File: src/rtl/freq_meter_pkg.sv
// Shared types and defaults for the frequency meter array.
// Gate FSM states, channel-index width helper and default parameter constants.
package freq_meter_pkg;

   typedef enum logic {
      IDLE = 1'b0,
      GATE = 1'b1
   } state_t;

   localparam int          DEF_N_CH        = 4;
   localparam int          DEF_CNT_W       = 32;
   localparam logic [31:0] DEF_GATE_CYCLES = 32'd50000000;
   localparam int          DEF_SYNC_STAGES = 2;

   function automatic int ch_w(input int n);
      return (n > 1) ? $clog2(n) : 1;
   endfunction

endpackage

File: src/rtl/freq_ch_counter.sv
// One channel: input synchroniser, rising-edge detect, edge counter with overflow flag.
// snap_* is the count including this cycle's edge; FREQ_SAT_EN selects saturate instead of wrap.
module freq_ch_counter
   import freq_meter_pkg::*;
#(
   parameter int CNT_W       = DEF_CNT_W,
   parameter int SYNC_STAGES = DEF_SYNC_STAGES
) (
   input  logic             clk_clk,
   input  logic             reset_reset_n,
   input  logic             clr,
   input  logic             run,
   input  logic             restart,
   input  logic             sig_in,
   output logic [CNT_W-1:0] snap_cnt,
   output logic             snap_ovf
);

   logic [SYNC_STAGES-1:0] sync_q;
   logic [CNT_W-1:0]       cnt_q;
   logic                   ovf_q;
   logic                   edge_det;
   logic                   at_max;

   always_ff @(posedge clk_clk or negedge reset_reset_n) begin
      if (!reset_reset_n) begin
         sync_q <= '0;
      end else begin
         sync_q <= {sync_q[SYNC_STAGES-2:0], sig_in};
      end
   end

   assign edge_det = run & sync_q[SYNC_STAGES-2] & ~sync_q[SYNC_STAGES-1];
   assign at_max   = &cnt_q;

`ifdef FREQ_SAT_EN
   assign snap_cnt = cnt_q + CNT_W'(edge_det & ~at_max);
`else
   assign snap_cnt = cnt_q + CNT_W'(edge_det);
`endif
   // Overflow is flagged on the edge that would exceed full scale, in either build.
   assign snap_ovf = ovf_q | (edge_det & at_max);

   always_ff @(posedge clk_clk or negedge reset_reset_n) begin
      if (!reset_reset_n) begin
         cnt_q <= '0;
         ovf_q <= 1'b0;
      end else if (clr || restart) begin
         cnt_q <= '0;
         ovf_q <= 1'b0;
      end else begin
         cnt_q <= snap_cnt;
         ovf_q <= snap_ovf;
      end
   end

endmodule

File: src/rtl/freq_meter_array.sv
// Multi-channel gated frequency meter; one result word per channel per gate, drained over valid/ack.
// Result appears 1 cycle after gate end; a stalled drain holds the word and drops later frames (overrun).
module freq_meter_array
   import freq_meter_pkg::*;
#(
   parameter int          N_CH        = DEF_N_CH,
   parameter int          CNT_W       = DEF_CNT_W,
   parameter logic [31:0] GATE_CYCLES = DEF_GATE_CYCLES,
   parameter int          SYNC_STAGES = DEF_SYNC_STAGES,
   localparam int         CH_W        = ch_w(N_CH)
) (
   input  logic             clk_clk,
   input  logic             reset_reset_n,
   input  logic             enable,
   input  logic [N_CH-1:0]  sig_in,
   output logic [CNT_W-1:0] freq_data,
   output logic [CH_W-1:0]  freq_ch,
   output logic             freq_en,
   input  logic             freq_ack,
   output logic [N_CH-1:0]  ovf,
   output logic             overrun,
   output logic             busy
);

   localparam int              TMR_W    = $clog2(GATE_CYCLES);
   localparam logic [TMR_W-1:0] TMR_LAST = TMR_W'(GATE_CYCLES - 32'd1);
   localparam logic [CH_W-1:0]  CH_LAST  = CH_W'(N_CH - 1);

   state_t           state_q, state_d;
   logic [TMR_W-1:0] tmr_q;
   logic             gate_run;
   logic             tc;

   logic [CNT_W-1:0] snap_cnt [N_CH];
   logic [N_CH-1:0]  snap_ovf;

   logic [CNT_W-1:0] shadow_q [N_CH];
   logic [N_CH-1:0]  shadow_ovf_q;
   logic             frame_vld_q;
   logic [CH_W-1:0]  rd_ch_q;
   logic             overrun_q;

   always_ff @(posedge clk_clk or negedge reset_reset_n) begin
      if (!reset_reset_n) begin
         state_q <= IDLE;
      end else begin
         state_q <= state_d;
      end
   end

   always_comb begin
      state_d = state_q;
      if (!enable) begin
         state_d = IDLE;
      end else if (state_q == IDLE) begin
         state_d = GATE;
      end
   end

   assign gate_run = (state_q == GATE) && enable;
   assign tc       = gate_run && (tmr_q == TMR_LAST);

   always_ff @(posedge clk_clk or negedge reset_reset_n) begin
      if (!reset_reset_n) begin
         tmr_q <= '0;
      end else if (!gate_run || tc) begin
         tmr_q <= '0;
      end else begin
         tmr_q <= tmr_q + TMR_W'(1);
      end
   end

   for (genvar i = 0; i < N_CH; i++) begin : g_ch
      freq_ch_counter #(
         .CNT_W       (CNT_W),
         .SYNC_STAGES (SYNC_STAGES)
      ) u_cnt (
         .clk_clk       (clk_clk),
         .reset_reset_n (reset_reset_n),
         .clr           (~enable),
         .run           (gate_run),
         .restart       (tc),
         .sig_in        (sig_in[i]),
         .snap_cnt      (snap_cnt[i]),
         .snap_ovf      (snap_ovf[i])
      );
   end

   // Drain and capture share one block; a capture is only taken when no frame is pending,
   // so the two never update the read pointer in the same cycle.
   always_ff @(posedge clk_clk or negedge reset_reset_n) begin
      if (!reset_reset_n) begin
         for (int i = 0; i < N_CH; i++) shadow_q[i] <= '0;
         shadow_ovf_q <= '0;
         frame_vld_q  <= 1'b0;
         rd_ch_q      <= '0;
         overrun_q    <= 1'b0;
      end else if (!enable) begin
         for (int i = 0; i < N_CH; i++) shadow_q[i] <= '0;
         shadow_ovf_q <= '0;
         frame_vld_q  <= 1'b0;
         rd_ch_q      <= '0;
         overrun_q    <= 1'b0;
      end else begin
         if (frame_vld_q && freq_ack) begin
            if (rd_ch_q == CH_LAST) begin
               frame_vld_q <= 1'b0;
               rd_ch_q     <= '0;
            end else begin
               rd_ch_q <= rd_ch_q + CH_W'(1);
            end
         end
         if (tc) begin
            if (frame_vld_q) begin
               overrun_q <= 1'b1;
            end else begin
               for (int i = 0; i < N_CH; i++) shadow_q[i] <= snap_cnt[i];
               shadow_ovf_q <= snap_ovf;
               frame_vld_q  <= 1'b1;
               rd_ch_q      <= '0;
            end
         end
      end
   end

   assign freq_data = shadow_q[rd_ch_q];
   assign freq_ch   = rd_ch_q;
   assign freq_en   = frame_vld_q;
   assign ovf       = shadow_ovf_q;
   assign overrun   = overrun_q;
   assign busy      = (state_q == GATE);

endmodule
File: config.mk
export PLATFORM = ihp-sg13g2
export DESIGN_NAME = freq_meter_array
export DESIGN_NICKNAME = d
export VERILOG_FILES = /design/src/rtl/freq_meter_pkg.sv /design/src/rtl/freq_ch_counter.sv /design/src/rtl/freq_meter_array.sv
export SDC_FILE = /design/constraint.sdc
export NUM_CORES = 1
export LEC_CHECK = 0
export BUFFER_PORTS_ARGS = -buffer_cell sg13g2_buf_2
export CAP_MARGIN = 15
export CORE_ASPECT_RATIO = 0.7
export CORE_MARGIN = 24
export CORE_UTILIZATION = 45
export DETAILED_ROUTE_END_ITERATION = 8
export GPL_TIMING_DRIVEN = 0
export PLACE_DENSITY = 0.66
export SLEW_MARGIN = 20
export SYNTH_ARGS = -nofsm -noshare
export SYNTH_HDL_FRONTEND = slang
export SYNTH_SLANG_ARGS = --single-unit
File: constraint.sdc
create_clock -name clk_clk -period 1.6 [get_ports clk_clk]
set_clock_uncertainty 0.1 [all_clocks]
set_input_delay 0 -clock clk_clk [delete_from_list [all_inputs] [get_ports clk_clk]]
set_output_delay 0 -clock clk_clk [all_outputs]
set_load 0.005 [all_outputs]
==> Word level (Yosys, flattened, before mapping) <==
Index checks and enable logic that the tools add are counted.
{ "word_totals": {"ff_bits": 303, "inputBits": 8, "out_inout_bits": 41, "wordCells": 100} }
{ "op_classes": {"add_sub_neg": 6, "order_cmp": 1, "eq_ne": 5, "muxes": 32, "n_bitwise": 22, "n_reduce_logical": 12} }
{ "ops": {"columns": ["op", "count"], "rows": [
  ["2-to-1 mux 128 bit", 3],
  ["2-to-1 mux 32 bit", 6],
  ["adder 32 x 1 -> 32 bit", 4],
  ["AND reduction 32 bit", 4],
  ["binary-select mux 32 bit (select 2 bit)", 1],
  ["adder 26 x 1 -> 26 bit, second input constant", 1],
  ["equality test 26 bit, second input constant", 1],
  ["2-to-1 mux 26 bit", 1],
  ["2-to-1 mux 1 bit", 13],
  ["AND 1 bit", 12],
  ["2-to-1 mux 4 bit", 3],
  ["2-to-1 mux 2 bit", 5],
  ["inverter 1 bit", 5],
  ["inequality test 2 x 1 -> 1 bit, second input constant", 2],
  ["OR 1 bit", 4],
  ["AND reduction 2 bit", 2],
  [">= comparator 3 bit, second input constant", 1],
  ["logical AND 1 bit", 3],
  ["inverter 2 -> 3 bit", 1],
  ["adder 2 x 1 -> 2 bit, second input constant", 1],
  ["equality test 2 bit, second input constant", 1],
  ["logical OR 1 bit", 2],
  ["inequality test 2 bit, second input constant", 1],
  ["zero test 1 bit", 1]
]} }

==> Depth between registers and ports, before layout <==
Gate-level depths: netlist of the first run.
{ "depth": {"ltp_word": 8, "ltp_mapped": 12, "ltp_nobuf": 6} }

==> By module <==
A second synthesis of the first run with hierarchy kept.
{ "hier_totals": {"cells_unflattened": 1532, "hier_area_um2": 29865.0} }
{ "modules_own_cells": {"columns": ["mod", "n_inst", "cells_each", "area_per_inst_um2", "seq_area_each_um2"], "rows": [
  ["freq_meter_array", 1, 812, 16612.6, 7985.2],
  ["freq_ch_counter", 4, 180, 3313.1, 1714.6]
]} }

==> Least setup slack after synthesis of the first run <==
Ideal clock, no wire load.
{ "synth_path": {"kind": "register to register", "from": "reg state_q, in the netlist busy", "to": "reg shadow_q[31] (netlist name)", "setup_time_ns": 0.124, "arrival_ns": 1.322, "required_time_ns": 1.376, "slack_ns": 0.055, "stages_incl_launch_ff": 9, "path_buffers": 2, "synth_period_minus_slack_ns": 1.545, "path_cell_list": "dfrbpq_1 -> buf_16 -> and4_2 -> nand4_1 -> buf_4 -> nor4_2 -> and4_1 -> xnor2_1 -> o21ai_1"} }
{ "synth_via": {"elab_chain_len": 7, "word_cells_on_any_way": 10, "classes_between": "add/sub: 1; eq/ne: 1; mux: 3; bitwise: 2; reduce/logical: 3"} }
{ "synth_lines": {"columns": ["item", "line_no", "source"], "rows": [
  ["from (decl)", "freq_meter_array.sv:29", "state_t state_q, state_d;"],
  ["from (signal assigned)", "freq_meter_array.sv:47", "state_q <= state_d;"],
  ["logical AND 1 bit *", "freq_meter_array.sv:60", "assign gate_run = (state_q == GATE) && enable;"],
  ["AND 1 bit (2 in a row)", "freq_ch_counter.sv:33", "assign edge_det = run & sync_q[SYNC_STAGES-2] & ~sync_q[SYNC_STAGES-1];"],
  ["adder 32 x 1 -> 32 bit", "freq_ch_counter.sv:39", "assign snap_cnt = cnt_q + CNT_W'(edge_det);"],
  ["2-to-1 mux 128 bit", "freq_meter_array.sv:114", "if (frame_vld_q) begin"],
  ["2-to-1 mux 128 bit", "freq_meter_array.sv:113", "if (tc) begin"],
  ["2-to-1 mux 128 bit", "freq_meter_array.sv:98", "end else if (!enable) begin"],
  ["to (decl)", "freq_meter_array.sv:37", "logic [CNT_W-1:0] shadow_q [N_CH];"]
]} }
Mark *: on every way between the ends. The rest lies on a longest branch, timed or not. The select of a mux whose other input is x is not followed.
A chain may end at the register's enable or synchronous reset.

==> Worst setup path after layout of the first run <==
{ "layout_path": {"from": "reg state_q, in the netlist busy", "to": "reg g_ch[3].u_cnt.cnt_q[28]"} }
{ "layout_via": {"elab_chain_len": 5, "word_cells_on_any_way": 7, "classes_between": "add/sub: 1; mux: 1; bitwise: 2; reduce/logical: 3"} }
{ "layout_lines": {"columns": ["item", "line_no", "source"], "rows": [
  ["logical AND 1 bit *", "freq_meter_array.sv:60", null],
  ["AND 1 bit (2 in a row)", "freq_ch_counter.sv:33", null],
  ["adder 32 x 1 -> 32 bit", "freq_ch_counter.sv:39", null],
  ["2-to-1 mux 32 bit *", "freq_ch_counter.sv:48", "end else if (clr || restart) begin"],
  ["to (signal assigned)", "freq_ch_counter.sv:52", "cnt_q <= snap_cnt;"],
  ["to (decl)", "freq_ch_counter.sv:20", "logic [CNT_W-1:0] cnt_q;"]
]} }
Mark *: on every way between the ends. The rest lies on a longest branch, timed or not.

==> results of run 1 <==
-- Yosys cell counts --
cell type	number
dfrbpq_1	303
nor2_1	179
o21ai_1	100
xor2_1	95
nand3_1	89
nand2_1	86
a21oi_1	79
xnor2_1	58
nand4_1	48
buf_2	41
buf_1	38
nand2b_1	38
mux4_1	32
and2_1	27
and4_1	26
and3_1	22
nor3_1	19
inv_1	15
buf_4	12
mux2_1	8
nor4_1	7
nor4_2	7
or2_1	7
buf_8	6
nor2b_1	3
nor2b_2	3
nor3_2	2
and2_2	1
and4_2	1
buf_16	1
nor2_2	1
or3_1	1
-- metrics by stage --
step            util  worst slack [ns]  std cells
5_1_grt        0.597            -0.239       1710
2_1_floorplan      -            0.0548       1355
6_report       0.597           -0.0887       1710
3_3_place_gp   0.471             -2.53       1403
4_1_cts        0.574            -0.112       1649
3_5_place_dp   0.486            -0.810       1526
-- cells by family (layout without fill, tap and decap cells) --
group,count (synthesis),in the layout,synth area share
xor gates and xnor gates,153,153,0.0846
AOI/OAI and AO/OA,179,179,0.0618
muxes,40,40,0.0520
buffers and inverters,113,468,0.0415
and+or+nand+nor,567,567,0.195
DFF,303,303,0.565
-- metal layers --
layer,up-vias,GRT usage
Metal1,5681,-
Metal2,5570,0.217
Metal3,362,0.165
Metal4,6,0.00433
Metal5,-,0.000650
-- final cells by class --
cell class,instances,share of cell area
clock inverter,1,0.000161
clock buffer,49,0.0656
multi-input combinational,939,0.318
timing repair buffer,318,0.129
sequential,303,0.439
buffer,85,0.0461
inverter,15,0.00241
-- report_power, final --
| part | switching, mW | internal (mW) | total, mW |
|---|---|---|---|
| Clock | 2.28 | 4.46 | 6.74 |
| Combinational | 0.266 | 0.134 | 0.400 |
| Sequential | 0.00951 | 10.3 | 10.3 |
| Total | 2.55 | 14.9 | 17.4 |
-- worst max-delay path by stage --
stage / end / slack [ns] / cells after the start
2_1_floorplan: shadow_q[31] / 0.05 / 8
3_3_place_gp: g_ch[3].u_cnt.cnt_q[28] / -2.53 / 1
3_5_place_dp: shadow_q[63] / -0.81 / 12
4_1_cts: shadow_q[28] / -0.11 / 10
5_1_grt: shadow_q[28] / -0.24 / 9
6_report: g_ch[3].u_cnt.cnt_q[28] / -0.09 / 10
-- registers in the layout (all words and copies together), names as in the netlist --
signal             count
tmr_q                 26
busy                   1
freq_ch                2
freq_en                1
ovf                    4
shadow_q             128
overrun                1
g_ch.u_cnt.sync_q      8
g_ch.u_cnt.cnt_q     128
g_ch.u_cnt.ovf_q       4
-- timing repair --
action / in CTS / in global routing
setup endpoints to repair: 306 / 287
hold buffers: 7 / 0
pin swaps: 71 / 103
endpoints found under the hold margin: 10 / 0
resized for setup: 253 / 126
setup buffers: 74 / 70
==> flow_summary.toml, run 1 <==
[run_status]
status = "finished with violations"
violations = "negative setup slack"

[floorplan]
die-height_um = 250
io_pins = 49
tap_cells = 0
die_x_um = 337
core_sq_um = 56700
die_area_sq_um = 84200
initial_utilization = 0.463
rows = 52

[final_layout]
fillers = 2627
postLayoutCellArea_sq_um = 33900
synthToLayoutAreaGrowth_pct = 29.0
multi_input_area_sq_um = 10800
fin_nets = 1717
mostFrequentLayoutCell = "dfrbpq_1"
regArea_sq_um = 14900
drive_above_1_share = 0.218
diodes = 0
layout_common_cells = "298 x dfrbpq_1, 180 x buf_1, 164 x nor2_1"

[synthesis]
ys_top_cells_by_area = "dfrbpq_1 57%, xor2_1 5.3%, nor2_1 4.9%, mux4_1 4.6%, o21ai_1 3.5%"
seq_area_frac_synth = 0.565
yosysTopAreaCellShare = 0.565
synthCells = 1355
synth_nets = 1363
netlist_area_sq_um = 26300
ys_ff_latch = 303
yosysUniqueCellTypes = 32
yosys_warnings = 1
avgSynthCellArea_sq_um = 19.4
synth.largest_area_cell = "dfrbpq_1"

[clock_tree]
cts-root-buf = "buf_16"
numCtsBuffers = 47
cts_tree = "done"
clk_pin_slew_ns = 0.02
clkLatencyLatePin_ns = 0.26
cts-htree-levels = 3
cts_sinks = 303
cts_max_path_buffers = 3

[timing]
setup-violations-final = 93
final.period_utilization = 1.06
drv_fanout = 0
rsz0062_at_grt = "true"
setup_tns_ns = -3.04
final_hold_viol_count = 0
finalWorstSetupSlack_ns = -0.0887
holdWs_ns = 0.0975
worstMarginPinSlew_ns = 0.285
max_freq_mhz = 592
maxSlewViolCount = 0
maxSlewHeadroom = 0.886
finalCriticalPeriod_ns = 1.69

[critical_path]
crit_buf_inv = 4
critical_path_class = "flip-flop to flip-flop"
end_kind = "flip-flop"
worstPathMaxFanout = 5
critPathRequiredTime_ns = 1.65
crit_chain = "buf_16, and4_2, nand4_1, buf_4, nor4_2, buf_1, nand3_1, xor2_1, buf_1, nor2_1"
crit_top_cell = "buf_1"
r2r_start = "busy"
ff2ff_path_depth = 10
worst_path_max_delay_cell = "dfrbpq_2"
critPathMaxStageDelay_ns = 0.21
critPathLaunchType = "flip-flop"
crit_family = "simple AND/OR/NAND/NOR gates"
r2r_end = "g_ch[3].u_cnt.cnt_q[28]"
reg2reg_slack_ns = -0.09
crit_arrival_ns = 1.74
crit_start = "busy"

[hold_path]
min_to = "g_ch[1].u_cnt.sync_q[0]"
hold_class = "input port to flip-flop"
holdPathStages = 2
hp-start = "sig_in[1]"

[drt]
wirelength_metal2_mm = 30.8
wire_per_inst_um = 37.5
vias_per_cell = 6.79
vias = 11600
drc_errors = 0
totalWireLength_mm = 64.1
metal4_length_mm = 2.77
first_pass_iters = 5
ant_nets = 0
dr_wl_metal3_mm = 30.4
drt-initial-drc-count = 695
routed.top_layer = "Metal5"

[pwr]
p_leak_nw = 1740
power_density_nw_per_um2 = 514
ir_worst_vdd_mv = 7.48
finalPower_mw = 17.4

[global_routing]
grt_usage = 0.0955
grt_pass1_wl_mm = 90.9
grt.overflow.total = 0
antenna_found_initial = 0
grt_start_max_net_pins = 9
grt_pass1_vias = 11600

[placement]
gp_congestion = 0.454
hpwl_mm = 46.5
dpl_cell_area_sq_um = 27600
port-buffer-count = 48

[job]
max_cap_violations = 0
Note: power is estimated with default switching activity, not from simulation.
==> run 2: changes to the inputs <==
--- a/config.mk
+++ b/config.mk
@@ -17,3 +17,4 @@
 export SYNTH_ARGS = -nofsm -noshare
 export SYNTH_HDL_FRONTEND = slang
 export SYNTH_SLANG_ARGS = --single-unit
+export TNS_END_PERCENT = 30
==> run 2 against run 1 <==
The run still ends with negative setup slack unresolved. Critical path depth is 1 higher. Final cell count is 1.8% lower. Power is 0.30% higher. Critical path type unchanged.
==> flow_summary.toml, run 2 (synthesis results as in run 1) <==
[pwr]
switching_share = 0.147
power_density_nw_per_um2 = 527
p_sw_mw = 2.57
ir_worst_vdd_mv = 8.46
finalPower_mw = 17.5
p_leak_nw = 1760
p_int_mw = 14.9
power_frac_clock = 0.386
p_comb_frac = 0.025
p_seq_frac = 0.589

[final_layout]
mostFrequentLayoutCell = "dfrbpq_1"
layout_common_cells = "298 x dfrbpq_1, 163 x buf_1, 161 x nor2_1"
fin_nets = 1687
synthToLayoutAreaGrowth_pct = 26.2
diodes = 0
top_regs = "g_ch.u_cnt.cnt_q (128), shadow_q (128), tmr_q (26)"
drive_above_1_share = 0.198
postLayoutCellArea_sq_um = 33100

[global_routing]
grt_pass1_vias = 11400
antenna_found_initial = 0
grt_usage = 0.0942
grt.overflow.total = 0
grt_pass1_wl_mm = 89.7
grt_start_max_net_pins = 9

[floorplan]
core_sq_um = 56700
rows = 52
die-height_um = 250
initial_utilization = 0.463
die_x_um = 337
die_area_sq_um = 84200
io_pins = 49
tap_cells = 0

[drt]
drc_errors = 0
wire_per_inst_um = 37.2
vias_per_cell = 6.85
first_pass_iters = 5
vias = 11500
totalWireLength_mm = 62.5
ant_nets = 0
drt-initial-drc-count = 819

[placement]
hpwl_mm = 46.5
port-buffer-count = 48
dpl_cell_area_sq_um = 27600
gp_congestion = 0.454

[timing]
drv_fanout = 0
maxSlewViolCount = 0
maxSlewHeadroom = 0.880
final.period_utilization = 1.06
finalWorstSetupSlack_ns = -0.0887
finalCriticalPeriod_ns = 1.69
worstMarginPinSlew_ns = 0.300
max_freq_mhz = 592
rsz0062_at_grt = "true"
setup_tns_ns = -2.90
final_hold_viol_count = 0
setup-violations-final = 98

[critical_path]
crit_arrival_ns = 1.72
worstPathMaxFanout = 8
critPathRequiredTime_ns = 1.63
ff2ff_path_depth = 11
critical_path_class = "flip-flop to flip-flop"
reg2reg_slack_ns = -0.09
critPathLaunchType = "flip-flop"
end_kind = "flip-flop"

[run_status]
violations = "negative setup slack"
status = "finished with violations"

[job]
max_cap_violations = 0

[clock_tree]
cts_max_path_buffers = 3
clkLatencyLatePin_ns = 0.26
cts-root-buf = "buf_16"
numCtsBuffers = 47
cts-htree-levels = 3
cts_sinks = 303
clk_pin_slew_ns = 0.02
cts_tree = "done"

[hold_path]
hold_class = "input port to flip-flop"
holdPathStages = 2
==> run 2: cell types whose count changed in the layout (fill, tap and decap cells not counted), moves of 3 or more <==
cell and delta:
buf_1 -17, a21oi_1 +14, a21oi_2 -14, buf_16 -11, nand2_1 +9, nand2_2 -9
buf_2 -8, buf_4 +5, nor2_1 -3, nor2_2 +3
==> run 2: layout make-up <==
class                           instances  area (sq um)
Fill cell                            2685         23600
Timing Repair Buffer                  281          3690
Sequential cell                       303         14900
Inverter                               15          81.6
Multi-Input combinational cell        939         10600
Clock inverter                          1          5.44
Clock buffer                           49          2220
Buffer                                 92          1660
==> run 2: routing by layer <==
| metal | vias to the layer above | wire (um) | GRT usage |
|---|---|---|---|
| Metal1 | 5616 | - | - |
| Metal2 | 5529 | 29700 | 0.212 |
| Metal3 | 361 | 30200 | 0.165 |
| Metal4 | 2 | 2500 | 0.00412 |
| Metal5 | - | 4 | 0 |
==> run 2: worst paths after layout <==
check	start	endpoint
max reg2reg	busy	shadow_q[117]
max	busy	shadow_q[117]
min in group asynchronous	reset_reset_n	g_ch[3].u_cnt.cnt_q[0]
min reg2reg	g_ch[3].u_cnt.sync_q[0]	g_ch[3].u_cnt.sync_q[1]
min	sig_in[1]	g_ch[1].u_cnt.sync_q[0]
max in group asynchronous	reset_reset_n	shadow_q[103]
==> run 2: stage by stage <==
stage | cells | util | setup WS [ns] | hold slack, ns
floorplan | 1355 | - | 0.0548 | -0.0678
global placement | 1403 | 0.471 | -2.53 | -0.00833
detailed placement | 1526 | 0.486 | -0.810 | -0.00772
CTS | 1634 | 0.565 | -0.112 | 0.0626
global route | 1680 | 0.584 | -0.244 | 0.0691
finish | 1680 | 0.584 | -0.0887 | 0.0986
==> run 2: power by group through the flow <==
stage | registers [mW] | logic, mW | clock network, mW
finish | 10.3 | 0.438 | 6.75
global route | 10.3 | 0.470 | 7.01
CTS | 10.3 | 0.393 | 6.73
detailed placement | 10.4 | 0.324 | 0
global placement | 10.5 | 0.251 | 0
floorplan | 10.4 | 0.0984 | 0
==> run 2: worst max-delay path, stage by stage, from the launching register on <==
cell and delay [ns]:
dfrbpq_2 0.21, buf_16 0.09, buf_8 0.07, and3_2 0.14, and4_2 0.22, buf_8 0.10, buf_16 0.07, and3_1 0.13
nand3_1 0.12, xor2_1 0.13, buf_2 0.12, a21oi_2 0.06
==> run 2: timing repair <==
item,4_1_cts,5_1_grt
setup endpoints to repair,306,287
pin swaps,56,68
hold buffers,7,0
hold endpoints to repair,10,0
resized for setup,219,103
setup buffers,54,52
==> run 3: changes to the inputs <==
--- a/config.mk
+++ b/config.mk
@@ -10,6 +10,7 @@
 export CORE_ASPECT_RATIO = 0.7
 export CORE_MARGIN = 24
 export CORE_UTILIZATION = 45
+export CTS_BUF_LIST = sg13g2_buf_8
 export DETAILED_ROUTE_END_ITERATION = 8
 export GPL_TIMING_DRIVEN = 0
 export PLACE_DENSITY = 0.66
==> run 3 against run 2 <==
Register-to-register slack got worse by 0.02 ns. Clock power decreased by 38%. The flow still finishes with violations (negative setup slack). Non-clock buffer count is 1 lower. Largest cell class unchanged. Final cell count hardly changed. Largest power group unchanged. Worst setup slack worse by 0.017 ns. Sequential share of layout area grew 0.63 points.
==> flow_summary.toml, run 3 (synthesis results as in run 1) <==
[job]
max_cap_violations = 0

[drt]
wire_per_inst_um = 37.3
drc_errors = 0
vias_per_cell = 6.83
totalWireLength_mm = 62.6
ant_nets = 0
vias = 11500
first_pass_iters = 7
drt-initial-drc-count = 764

[timing]
final_hold_viol_count = 0
maxSlewViolCount = 0
holdWs_ns = 0.0744
finalWorstSetupSlack_ns = -0.105
drv_fanout = 0
final.period_utilization = 1.07
rsz0062_at_grt = "true"
finalCriticalPeriod_ns = 1.71
setup-violations-final = 90
maxSlewHeadroom = 0.875
setup_tns_ns = -2.43
max_freq_mhz = 586
worstMarginPinSlew_ns = 0.313

[floorplan]
die-height_um = 250
die_area_sq_um = 84200
initial_utilization = 0.463
io_pins = 49
rows = 52
tap_cells = 0
die_x_um = 337
core_sq_um = 56700

[hold_path]
hp-start = "sig_in[1]"
min_to = "g_ch[1].u_cnt.sync_q[0]"
holdPathStages = 2
hold_class = "input port to flip-flop"

[critical_path]
critPathRequiredTime_ns = 1.66
critical_path_class = "flip-flop to flip-flop"
ff2ff_path_depth = 11
critPathLaunchType = "flip-flop"
worstPathMaxFanout = 8
crit_arrival_ns = 1.76
end_kind = "flip-flop"
r2r_end = "shadow_q[117]"
reg2reg_slack_ns = -0.11
r2r_start = "busy"

[pwr]
switching_share = 0.148
p_int_mw = 12.7
power_frac_clock = 0.281
p_sw_mw = 2.20
p_leak_nw = 1760
p_comb_frac = 0.030
power_density_nw_per_um2 = 455
ir_worst_vdd_mv = 5.13
p_seq_frac = 0.690
finalPower_mw = 14.9

[final_layout]
mostFrequentLayoutCell = "dfrbpq_1"
drive_above_1_share = 0.211
layout_common_cells = "299 x dfrbpq_1, 168 x nor2_1, 160 x buf_1"
top_regs = "g_ch.u_cnt.cnt_q (128), shadow_q (128), tmr_q (26)"
fin_util = 0.576
fillers = 2775
postLayoutCellArea_sq_um = 32700
synthToLayoutAreaGrowth_pct = 24.4
fin_nets = 1686
diodes = 0
fin_cells = 1679

[clock_tree]
clkLatencyLatePin_ns = 0.29
cts-htree-levels = 3
cts-root-buf = "buf_8"
numCtsBuffers = 47
clk_pin_slew_ns = 0.03
cts_tree = "done"
cts_sinks = 303
cts_max_path_buffers = 3

[placement]
hpwl_mm = 46.5
gp_congestion = 0.454
dp.cells = 1526
dpl_cell_area_sq_um = 27600
port-buffer-count = 48
place_ws_ns = -0.810

[global_routing]
grt_pass1_wl_mm = 88.9
grt.overflow.total = 0
grt_pass1_vias = 11400
grt_usage = 0.0931
antenna_found_initial = 0
grt_start_max_net_pins = 9

[run_status]
status = "finished with violations"
violations = "negative setup slack"
## run 3: layer usage
metal	track usage	share of wire	up-vias	wire, um
Metal5	0.000569	0.0016	-	101
Metal4	0.00117	0.038	4	2350
Metal3	0.165	0.48	323	30100
Metal2	0.210	0.48	5523	30000
Metal1	-	-	5610	-
## run 3: critical path, cell delays in order, from the launching register on
cell	delay [ns]
dfrbpq_2	0.21
buf_16	0.09
buf_1	0.07
and3_2	0.15
and4_2	0.24
buf_8	0.10
buf_16	0.07
and3_1	0.13
nand3_1	0.11
xor2_1	0.12
buf_2	0.12
a21oi_2	0.06
## run 3: worst max path at each step
stage / slack [ns] / endpoint / startpoint
3_3_place_gp: -2.53 / g_ch[3].u_cnt.cnt_q[28] / reset_reset_n
5_1_grt: -0.22 / shadow_q[28] / g_ch[3].u_cnt.cnt_q[7]
4_1_cts: -0.12 / ovf[0] / tmr_q[0]
2_1_floorplan: 0.05 / shadow_q[31] / busy
6_report: -0.11 / shadow_q[117] / busy
3_5_place_dp: -0.81 / shadow_q[63] / busy
## run 3: area by class of cell
cell class,count,area (sq um),share of cell area
Buffer,93,1830,0.0559
Clock buffer,49,1160,0.0354
Clock inverter,1,5.44,0.000167
Inverter,15,81.6,0.00250
Multi-Input combinational cell,939,10700,0.328
Sequential cell,303,14900,0.455
Timing Repair Buffer,279,4030,0.123
## run 3: power groups by stage
stage | registers [mW] | logic, mW | clock network [mW]
floorplan | 10.4 | 0.0984 | 0
global placement | 10.5 | 0.251 | 0
detailed placement | 10.4 | 0.324 | 0
CTS | 10.3 | 0.395 | 4.15
global route | 10.3 | 0.470 | 4.43
finish | 10.3 | 0.440 | 4.18
## run 3: timing repair
item | CTS | global route
setup endpoints to repair | 306 | 296
pin swaps | 48 | 64
hold endpoints to repair | 10 | 0
hold buffers | 7 | 0
resized for setup | 230 | 134
setup buffers | 55 | 50
